<file path="src/rtl/machine_demultiplex.sv">
// Lane-serial to word demultiplexer: rebuilds LANES beats (lane 0 first, framed by din_first)
// into one word behind a valid/ready output register. Optional parity: MACHINE_DEMUX_PARITY_EN.
module machine_demultiplex #(
    parameter int LANE_W = 4,
    parameter int LANES  = 4
) (
    input  logic                      system1000,
    input  logic                      system1000_rst,
    input  logic [LANE_W-1:0]         din,
    input  logic                      din_valid,
    input  logic                      din_first,
`ifdef MACHINE_DEMUX_PARITY_EN
    input  logic                      din_par,
    output logic                      dout_par_err,
`endif
    output logic [LANES*LANE_W-1:0]   dout,
    output logic                      dout_valid,
    input  logic                      dout_ready,
    output logic                      sync_err,
    output logic                      overrun
);

    localparam int W     = LANES * LANE_W;
    localparam int CNT_W = $clog2(LANES);
    localparam logic [CNT_W-1:0] LAST_LANE = CNT_W'(LANES - 1);

    typedef enum logic {IDLE, COLLECT} state_e;

    state_e           state_q, state_d;
    logic [CNT_W-1:0] cnt_q, cnt_d;
    logic [W-1:0]     asm_q, asm_d;
    logic [W-1:0]     dout_q, dout_d;
    logic             dout_valid_q, dout_valid_d;
    logic             sync_err_q, sync_err_d;
    logic             overrun_q, overrun_d;
    logic             complete;

`ifdef MACHINE_DEMUX_PARITY_EN
    logic par_q, par_d;
    logic dout_par_q, dout_par_d;
    logic beat_bad;
    logic word_par;

    assign beat_bad = din_valid & ((^din) ^ din_par);
    assign word_par = par_q | beat_bad;
`endif

    // State register: every flop in the block, cleared asynchronously.
    always_ff @(posedge system1000 or posedge system1000_rst) begin
        if (system1000_rst) begin
            state_q      <= IDLE;
            cnt_q        <= '0;
            asm_q        <= '0;
            dout_q       <= '0;
            dout_valid_q <= 1'b0;
            sync_err_q   <= 1'b0;
            overrun_q    <= 1'b0;
`ifdef MACHINE_DEMUX_PARITY_EN
            par_q        <= 1'b0;
            dout_par_q   <= 1'b0;
`endif
        end else begin
            // NOTE: non-blocking here so every flop samples the pre-edge values of the others.
            state_q      <= state_d;
            cnt_q        <= cnt_d;
            asm_q        <= asm_d;
            dout_q       <= dout_d;
            dout_valid_q <= dout_valid_d;
            sync_err_q   <= sync_err_d;
            overrun_q    <= overrun_d;
`ifdef MACHINE_DEMUX_PARITY_EN
            par_q        <= par_d;
            dout_par_q   <= dout_par_d;
`endif
        end
    end

    // Next-state logic: framing, lane counter and assembly register.
    always_comb begin
        // NOTE: every target gets a default first so no path leaves one unassigned (no latches).
        state_d    = state_q;
        cnt_d      = cnt_q;
        asm_d      = asm_q;
        complete   = 1'b0;
        sync_err_d = 1'b0;
`ifdef MACHINE_DEMUX_PARITY_EN
        par_d      = par_q;
`endif
        unique case (state_q)
            IDLE: begin
                if (din_valid) begin
                    if (din_first) begin
                        asm_d[LANE_W-1:0] = din;
                        cnt_d             = CNT_W'(1);
                        state_d           = COLLECT;
`ifdef MACHINE_DEMUX_PARITY_EN
                        par_d             = beat_bad;
`endif
                    end else begin
                        sync_err_d = 1'b1;
                    end
                end
            end
            COLLECT: begin
                if (din_valid) begin
                    if (din_first) begin
                        sync_err_d        = 1'b1;
                        asm_d[LANE_W-1:0] = din;
                        cnt_d             = CNT_W'(1);
`ifdef MACHINE_DEMUX_PARITY_EN
                        par_d             = beat_bad;
`endif
                    end else begin
                        asm_d[int'(cnt_q)*LANE_W +: LANE_W] = din;
`ifdef MACHINE_DEMUX_PARITY_EN
                        par_d = word_par;
`endif
                        if (cnt_q == LAST_LANE) begin
                            complete = 1'b1;
                            cnt_d    = '0;
                            state_d  = IDLE;
`ifdef MACHINE_DEMUX_PARITY_EN
                            par_d    = 1'b0;
`endif
                        end else begin
                            cnt_d = cnt_q + 1'b1;
                        end
                    end
                end
            end
            default: state_d = IDLE;
        endcase
    end

    // Output logic: a completed word only replaces dout when the slot is free or being consumed.
    always_comb begin
        dout_d       = dout_q;
        dout_valid_d = dout_valid_q;
        overrun_d    = 1'b0;
`ifdef MACHINE_DEMUX_PARITY_EN
        dout_par_d   = dout_par_q;
`endif
        if (complete) begin
            if (!dout_valid_q || dout_ready) begin
                dout_d       = asm_d;
                dout_valid_d = 1'b1;
`ifdef MACHINE_DEMUX_PARITY_EN
                dout_par_d   = word_par;
`endif
            end else begin
                overrun_d = 1'b1;
            end
        end else if (dout_valid_q && dout_ready) begin
            dout_valid_d = 1'b0;
        end
    end

    assign dout       = dout_q;
    assign dout_valid = dout_valid_q;
    assign sync_err   = sync_err_q;
    assign overrun    = overrun_q;
`ifdef MACHINE_DEMUX_PARITY_EN
    assign dout_par_err = dout_par_q;
`endif

endmodule

</file>
<file path="config.mk">
export PLATFORM = asap7
export DESIGN_NAME = machine_demultiplex
export DESIGN_NICKNAME = d
export VERILOG_FILES = /design/src/rtl/machine_demultiplex.sv
export SDC_FILE = /design/constraint.sdc
export NUM_CORES = 1
export LEC_CHECK = 0
export ABC_CLOCK_PERIOD_IN_PS = 600
export BUFFER_PORTS_ARGS = -buffer_cell BUFx2_ASAP7_75t_R
export CAP_MARGIN = 20
export CORE_ASPECT_RATIO = 1.4
export CORE_MARGIN = 1.2
export CORE_UTILIZATION = 50
export CORNER = WC
export CTS_CLUSTER_DIAMETER = 50
export DETAILED_ROUTE_END_ITERATION = 10
export PLACE_DENSITY = 0.73
export SYNTH_ARGS = -nofsm -noshare
export SYNTH_HDL_FRONTEND = slang
export SYNTH_SLANG_ARGS = --single-unit
</file>
<file path="constraint.sdc">
# times in ps, capacitances in fF
create_clock -name system1000 -period 600 [get_ports system1000]
set_input_delay 30 -clock system1000 [delete_from_list [all_inputs] [get_ports system1000]]
set_output_delay 30 -clock system1000 [all_outputs]
set_load 1 [all_outputs]
</file>
==> After elaboration in Yosys (flattened, before gate mapping) <==
Index checks and enable logic that the tools add are counted.
{ "word_totals": {"ff_bits": 38, "in_bits": 9, "wordCells": 56} }
{ "classes": {"addsub": 2, "n_eq_ne": 5, "shifts": 2, "muxes": 32, "bitwise_logic": 1, "n_reduce_logical": 7} }
{ "op_table": {"columns": ["cell", "n"], "rows": [
  ["$neg A4 Y33", 1],
  ["$shift A4 B33 Y16 const A", 1],
  ["$shiftx A4 B33 Y16", 1],
  ["$mux W12", 2],
  ["$bwmux W16", 1],
  ["$mux W1", 16],
  ["$mux W16", 1],
  ["$mux W4", 3],
  ["$mux W2", 5],
  ["$pmux W4 S2", 1],
  ["$ne A2 B2 Y1 const B", 3],
  ["$pmux W1 S2", 2],
  ["$pmux W2 S2", 1],
  ["$reduce_and A2 Y1", 2],
  ["$reduce_and A3 Y1", 1],
  ["$add A2 B1 Y2 const B", 1],
  ["$eq A2 B2 Y1 const B", 1],
  ["$ne A2 B1 Y1 const B", 1],
  ["$reduce_bool A2 Y1", 1],
  ["$logic_and A1 B1 Y1", 1],
  ["$logic_not A1 Y1", 1],
  ["$logic_or A1 B1 Y1", 1],
  ["$not A1 Y1", 1]
]} }

==> Depth between registers and ports, before layout <==
Gate-level depths: netlist of run 1.
{ "logic_depth": {"word_depth": 7, "mapped_depth": 6, "mapped_depth_nobuf": 4} }

==> Worst setup path after synthesis of run 1 <==
No wires, ideal clock.
{ "synth_timing": {"kind": "register to register", "from": "reg cnt_q[1]", "to": "reg dout_q[12] (netlist: dout[12])", "setup_time_ps": 34.2, "t_arrival_ps": 318.1, "required_time_ps": 565.8, "path_slack_ps": 247.7, "stages_incl_launch_ff": 6, "n_path_buf": 1, "path_cell_list": "DFFASRHQNx1 NOR2x2 AND4x2 BUFx6f AND3x1 AO21x2"} }
{ "synth_between": {"elab_chain_len": 6, "elab_cells_between_ends": 13, "classes_between": "add/sub: 1; eq/ne: 1; shift: 2; mux: 8; reduce/logical: 1"} }
{ "synth_rtl": {"columns": ["element", "line_no", "source"], "rows": [
  ["start: declaration", "30", "logic [CNT_W-1:0] cnt_q, cnt_d;"],
  ["start signal: assignment", "65", "cnt_q <= cnt_d;"],
  ["$neg A4 Y33 / $eq A2 B2 Y1 (equally long branches)", "114, 118", null],
  ["$shiftx A4 B33 Y16 (tied with other cells)", "114", "asm_d[int'(cnt_q)*LANE_W +: LANE_W] = din;"],
  ["$bwmux W16 / $mux W1 (equally long branches)", "114, 106", null],
  ["$mux W12 / $mux W1 (equally long branches)", "106, 105", null],
  ["$mux W16 / $mux W1 (equally long branches)", "105, 89", null],
  ["$mux W12 / $reduce_and A2 Y1 (equally long branches)", null, null],
  ["end signal: assignment", "67", "dout_q <= dout_d;"],
  ["end: declaration", "32", "logic [W-1:0] dout_q, dout_d;"]
]} }
Parallel ways exist; a longest one is shown, timed or not.
A chain may end at the register's enable or synchronous reset.

==> Worst setup path in the final report of run 1 <==
{ "layout_timing": {"from": "reg state_q", "to": "reg dout_q[0] (netlist: dout[0])"} }
{ "layout_between": {"elab_chain_len": 2, "elab_cells_between_ends": 4, "classes_between": "mux: 2; bitwise: 1; reduce/logical: 1"} }
{ "layout_rtl": {"columns": ["element", "line_no", "source"], "rows": [
  ["start: declaration", "29", "state_e state_q, state_d;"],
  ["start signal: assignment", "64", "state_q <= state_d;"],
  ["$not A1 Y1 / $mux W1 (equally long branches)", "89", "unique case (state_q)"],
  ["$pmux W4 S2 / $reduce_and A2 Y1 (equally long branches)", null, null]
]} }
Parallel ways exist; a longest one is shown, timed or not.

==> reports/results.txt, run 1 <==
Post-DRT Antenna Nets: 0
# setup viols final: 0
Worst R2R Setup Slack: 187 ps
Worst rel slew slack: 31.62%
Clock buffer depth: 2
Netlist Area Pre-Place: 23.34 µm²
P per Cell Area: 7475 nW/µm²
Register-to-Register Path Depth: 4
CP Launch Point: state_q
Area contributors post-synth: DFFASRHQNx1 (55%), AO21x1 (6.0%), AOI21x1 (5.0%)
DRC violation total after the first TritonRoute iteration: 54
Adder-Cell Fraction of Synth Area: 0%
Setup TNS: 0 ps
Drt drc: 0
Post-synthesis sequential area ratio: 55.22%
Post-detail-place hpwl: 299.1 µm
Worst Hold Class: input pin to flip-flop
Gr usage total: 6.275%
Remaining global-route overflow: 0
Initial Utilization: 52.08%
Boundary Pins: 28
Hold endpoint: asm_q[0]
Max H-tree Level: 2
Pin count of the biggest net entering global routing: 35
CTS tree: built
Tmin final: 413.4 ps
Internal: 0.0001446 W
Clock Pin Slew Worst Setup and Hold Paths: 51 ps
Die area: 85.70 µm²
Die Y: 10.48 µm
MaxCap Viol Count: 0
Max IR drop VDD: 0.003429 V
# port buffers: 27
Switching portion of total power: 32.42%
CTS resizes: 0
Horiz. Die Dim: 8.174 µm
Xor and xnor area share after synthesis: 0.6871%
Clock root buffer: BUFx2
Global placement routability congestion: 0.4747
Worst Path Arrival: 458 ps
Synth async-reset ratio: 100.0%
Post-synth top area share: 55.22%
Slew of the pin with the lowest slew margin: 218.8 ps
Worst r2r dst: dout[0]
Core box area: 44.82 µm²
Pre-CTS setup slack: 197.6 ps
Simple-gate share of the synthesized area: 13.68%
Library cells used by synthesis: 27
Placed Cells: 256
Post-synthesis compound-gate area fraction: 20.24%
ANT cells: 0
Worst-Skew Late Latency: 79 ps
First-pass GRT wire length: 680 µm
WS Path Type: flip-flop to flip-flop
Fmax: 2419 MHz
Clock Skews: 8.998 ps
Synth Register Bits: 34
Final hold violations: 0
Gate Count Post-Synth: 147
WL final: 405 µm
Pleak: 239.9 nW
Area of the multi-input gates: 8.077 µm²
Sequential fraction of design power: 48.2%
Top_reg_cell synth: DFFASRHQNx1
Hold_buf cts: 8
Share of cells above drive strength 1: 33.64%
Unrepaired setup endpoints after global routing: no
Beginning of the worst hold path: din[0]
Non-filler cells, final: 272
CP required: 644 ps
Initial DRT Pass Iterations: 2
Clock power share: 16.2%
Outcome: finished, final reports clean
Nets: 222
DR WL/cell: 1.489 µm
Syn-to-layout area delta: 22.86%
FP Rows: 29
Dominant cell type by area after synthesis: DFFASRHQNx1
Vias in the first global route: 1,462
Crit-path max FO: 18
Worst reg2reg startpoint: state_q
# fillers: 242
Clock Sink Count: 34
Critical path capture point type: flip-flop
TritonCTS buffer count: 5
CP Launch Type: flip-flop
Synth warn: 1
Crit share post-route: 68.91%
Vias: 1,529
Vias per cell: 5.621
Comb pwr share: 35.6%
Net Sw Power: 0.00006950 W
Worst Hold Depth: 3
Largest family of logic cells by synthesized area: compound AO/OA/AOI/OAI gates
Syn Area/Cell: 0.1588 µm²
Final Max Tran Viols: 0
Fin worst setup slack: 186.6 ps
Post-CTS Setup Bufs: 0
Area occupied by registers: 12.89 µm²
cells in the final DEF, fill, tap and decap left out, types with 2 or more instances in the layout:
| cell | count |
|---|---|
| AOI21x1 | 10 |
| OA21x2 | 9 |
| OA211x2 | 4 |
| INVx1 | 21 |
| AND3x1 | 9 |
| AO21x1 | 16 |
| AO21x2 | 3 |
| BUFx2 | 40 |
| NOR2x1 | 10 |
| AND2x2 | 2 |
| DFFASRHQNx1 | 34 |
| INVx2 | 4 |
| AOI211x1 | 2 |
| TIEHIx1 | 34 |
| NAND2x1 | 5 |
how the worst max path moves through the flow:
stage,slack (ps),to
finish,187,dout[0]
global route,173,dout[0]
CTS,189,dout[0]
detailed placement,198,dout[0]
global placement,209,dout[1]
floorplan,248,dout[12]
worst max-delay path, cell delays in order, from the launching register on:
cell         delay [ps]
DFFASRHQNx1         148
INVx2                32
AND4x2               99
NAND2x2              67
AOI21x1              30
cells in the mapped netlist, types with 2 or more instances:
cell         instances
AND2x2               2
AND3x1               9
AO21x1              16
AO21x2               3
AOI211x1             2
AOI21x1             10
BUFx2                2
BUFx6f               4
DFFASRHQNx1         34
INVx1               22
INVx2                3
NAND2x1              5
NOR2x1              10
OA211x2              4
OA21x2               9
final cells by class:
class / instances / share of cell area (%)
flip-flops and latches: 34 / 44.94
multi-input cells: 78 / 28.16
repair buffers: 35 / 8.897
well taps: 58 / 5.897
tie cells: 34 / 5.186
inverters: 25 / 4.016
clock buffers: 7 / 2.593
clock inverters: 1 / 0.3050
registers in the layout (all words and copies together), names as in the netlist:
name / flops
asm_q: 12
cnt_q: 2
dout: 16
dout_valid: 1
overrun: 1
state_q: 1
sync_err: 1
metal layers:
layer	vias to the layer above	wire [µm]	global-route usage, %	part of all wire, %
M2	848	137	11.95	34
M6	0	0	0	0
M1	571	-	-	-
M3	87	226	13.78	56
M4	23	26	2.299	6.4
M7	-	0	0	0
M5	0	14	2.495	3.5
power groups by stage:
stage | combinational (W) | clock, W | sequential, W
global route | 0.0000813 | 0.0000369 | 0.000105
finish | 0.0000763 | 0.0000348 | 0.000103
global placement | 0.0000738 | 0 | 0.000104
floorplan | 0.0000635 | 0 | 0.0000997
CTS | 0.0000769 | 0.0000352 | 0.000103
detailed placement | 0.0000752 | 0 | 0.000105
kinds of logic (layout without fill, tap and decap cells):
group,count (synthesis),count (layout)
AO/OA/AOI/OAI,45,45
XOR/XNOR,1,1
buffers and inverters,34,68
flip-flops,34,34
other,1,34
AND/OR/NAND/NOR,32,32
metrics by stage:
stage          utilization (%)  hold slack, ps  total power (W)  instance area, µm²
5_1_grt                  63.99           3.815        0.0002229               28.68
3_5_place_dp             60.83           76.53        0.0001802               27.26
3_3_place_gp             60.83           75.18        0.0001782               27.26
4_1_cts                  63.99           7.076        0.0002154               28.68
6_report                 63.99           8.305        0.0002144               28.68
2_1_floorplan                -           39.87        0.0001632               24.79
(Power assumes the default switching activity.)
==> run 2: changes to the inputs <==
- ABC_CLOCK_PERIOD_IN_PS: 600 -> 330
- PLACE_DENSITY: 0.73 -> 0.76
- clock period: 600 -> 330 ps (I/O delays scaled with it)
==> run 2 against run 1 <==
  * The flow now finishes with violations (negative setup slack)
  * Power rose by 97%
  * Critical endpoint is now asm_q[4]
  * Worst setup slack got worse by 210 ps
  * Via count rose by 5.4%
  * Sequential power rose by 77%
  * Combinational power rose by 130%
  * Non-clock buffer count rose by 30
  * Largest power group unchanged
==> reports/results.txt, run 2 (synthesized netlist as in run 1, its figures left out) <==
Final instance area: 31.70 µm² (+11%)
Post-detail-place hpwl: 299.7 µm (+0.20%)
Clock Sink Count: 34 (unchanged)
Clock Skews: 8.413 ps (-0.5850 ps)
Max H-tree Level: 2 (unchanged)
Vias in the first global route: 1,577 (+7.9%)
First-pass GRT wire length: 713 µm (+4.9%)
Area of the multi-input gates: 8.194 µm² (+1.4%)
Crit-path max FO: 5 (-13)
Max reg flops: 16 (unchanged)
# fillers: 235 (-2.9%)
Crit share post-route: 105.9% (+37 points)
MaxCap Viol Count: 0 (unchanged)
CP max stage cell: DFFASRHQNx1
Clock root buffer: BUFx2
Max IR drop VDD: 0.006408 V (+87%)
Post-DP Area: 28.31 µm² (+3.9%)
Comb pwr share: 41.5% (+5.9 points)
Final Max Tran Viols: 0 (unchanged)
WL final: 422 µm (+4.2%)
Area occupied by registers: 12.89 µm² (unchanged)
Vias per cell: 5.338 (-5.0%)
Worst Path Arrival: 400 ps (-58 ps)
Final core area utilization: 70.72% (+6.7 points)
Failing checks: negative setup slack
Die area: 85.70 µm² (unchanged)
Slew of the pin with the lowest slew margin: 228.0 ps (+9.164 ps)
Nets: 252 (+14%)
Net Sw Power: 0.0001336 W (+92%)
Sequential fraction of design power: 43.1% (-5.1 points)
Die Y: 10.48 µm (unchanged)
Worst-Skew Late Latency: 78 ps (about the same)
Final hold violations: 0 (unchanged)
CTS tree: built
WS Path Type: flip-flop to flip-flop
Fin worst setup slack: -19.55 ps (-206.1 ps)
Core box area: 44.82 µm² (unchanged)
Clock buffer depth: 2 (unchanged)
Horiz. Die Dim: 8.174 µm (unchanged)
Largest delay share family, worst path: simple AND/OR/NAND/NOR gates
Worst Hold Class: input pin to flip-flop
Switching portion of total power: 31.67% (-0.75 points)
# setup viols final: 26 (+26)
Vias: 1,612 (+5.4%)
Tmin final: 349.5 ps (-63.89 ps)
ANT cells: 0 (unchanged)
CP Cell Sequence: BUFx3 > OR5x2 > NAND2x1 > OA21x2
Initial DRT Pass Iterations: 2 (unchanged)
Global placement routability congestion: 0.4767 (+0.42%)
Remaining global-route overflow: 0 (unchanged)
P per Cell Area: 13,310 nW/µm² (+78%)
Syn-to-layout area delta: 35.79%
Clock power share: 15.4% (-0.8 points)
TritonCTS buffer count: 5 (unchanged)
Worst rel slew slack: 28.76% (-2.9 points)
Drt drc: 0 (unchanged)
Internal: 0.0002880 W (+99%)
Final hold slack: 8.987 ps (+0.6821 ps)
CP required: 381 ps (-264 ps)
# port buffers: 27 (unchanged)
Worst R2R Setup Slack: -20 ps (-206 ps)
DR WL/cell: 1.397 µm (-6.2%)
CP Buf/Inv Count: 1 (unchanged)
Pin count of the biggest net entering global routing: 35 (unchanged)
Initial Utilization: 52.08% (unchanged)
Post-DRT Antenna Nets: 0 (unchanged)
Pleak: 314.1 nW (+31%)
Unrepaired setup endpoints after global routing: yes
Most frequent cells in the layout: BUFx2 (55), DFFASRHQNx1 (34), TIEHIx1 (34), INVx1 (20), AO21x1 (16)
Most common cell after layout, fill and taps aside: BUFx2
CP Launch Type: flip-flop
Pre-CTS setup slack: -30.21 ps (-227.8 ps)
DRC violation total after the first TritonRoute iteration: 17 (-69%)
Critical path capture point type: flip-flop
Boundary Pins: 28 (unchanged)
Crit path largest cell delay: 115 ps (-32 ps)
FP Rows: 29 (unchanged)
Share of cells above drive strength 1: 43.03% (+9.4 points)
Gr usage total: 6.544% (+0.27 points)
Outcome: finished with violations
Clock Pin Slew Worst Setup and Hold Paths: 47 ps (-4 ps)
Fmax: 2861 MHz (+18%)
[run 2: changes by cell type in the layout (fill, tap and decap cells not counted)]
cell    previous run  this run
INVx3              0         1
BUFx8              1         0
BUFx3              0         7
BUFx2             40        55
NOR2x2             1         3
INVx1             21        20
BUFx10             1         2
NOR2x1            10         8
INVx4              1         0
BUFx6f             0         8
INVx2              4         5
[run 2: layout make-up]
type                            instances  share of cell area (%)
Clock inverter                          1                  0.2300
Multi-Input combinational cell         78                   25.85
Tie cell                               34                   4.692
Tap cell                               58                   5.336
Clock buffer                            7                   2.438
Timing Repair Buffer                   65                   17.11
Sequential cell                        34                   40.66
Inverter                               25                   3.680
[run 2: worst min-delay path: cells and delay by family]
| family | cells | cell delay [ps] |
|---|---|---|
| buffers and inverters | 2 | 50 |
| AOI/OAI and AO/OA | 1 | 26 |
| and+or+nand+nor | 1 | 22 |
[run 2: final timing paths]
check	end	cells after the start	start
max	asm_q[4]	4	cnt_q[0]
min	dout[15]	4	din[3]
max reg2reg	asm_q[4]	4	cnt_q[0]
min reg2reg	dout[6]	1	dout[6]
max in group asynchronous	asm_q[5]	3	system1000_rst
min in group asynchronous	dout[1]	3	system1000_rst
[run 2: metrics by stage]
stage | TNS (ps) | power (W) | instances
6_report | -339.7 | 0.0004219 | 302
5_1_grt | -587.7 | 0.0004380 | 302
4_1_cts | -300.6 | 0.0004166 | 301
3_5_place_dp | -474.3 | 0.0003383 | 269
3_3_place_gp | -325.3 | 0.0003342 | 269
2_1_floorplan | -222.7 | 0.0002983 | 180
[run 2: power groups by stage]
stage,Combinational (W),Clock (W),Sequential [W]
final,0.000175,0.0000651,0.000182
after global routing,0.000185,0.0000684,0.000185
after CTS,0.000170,0.0000654,0.000181
after detailed placement,0.000154,0,0.000184
after global placement,0.000151,0,0.000183
after floorplan,0.000117,0,0.000181
[run 2: repair_timing]
| item | 4_1_cts | 5_1_grt |
|---|---|---|
| gates resized for setup | 12 | 5 |
| pin swaps | 7 | 3 |
| setup endpoints to repair | 29 | 31 |
| hold buffers | 12 | 0 |
| cloned | 2 | 0 |
| setup buffers | 10 | 1 |
| hold endpoints to repair | 51 | 0 |
[run 2: layer usage]
layer / routed length [µm] / global-route usage, %
M2: 142 / 12.06
M3: 238 / 15.05
M4: 26 / 2.395
M5: 14 / 2.153
M6: 0 / 0
M7: 0 / 0
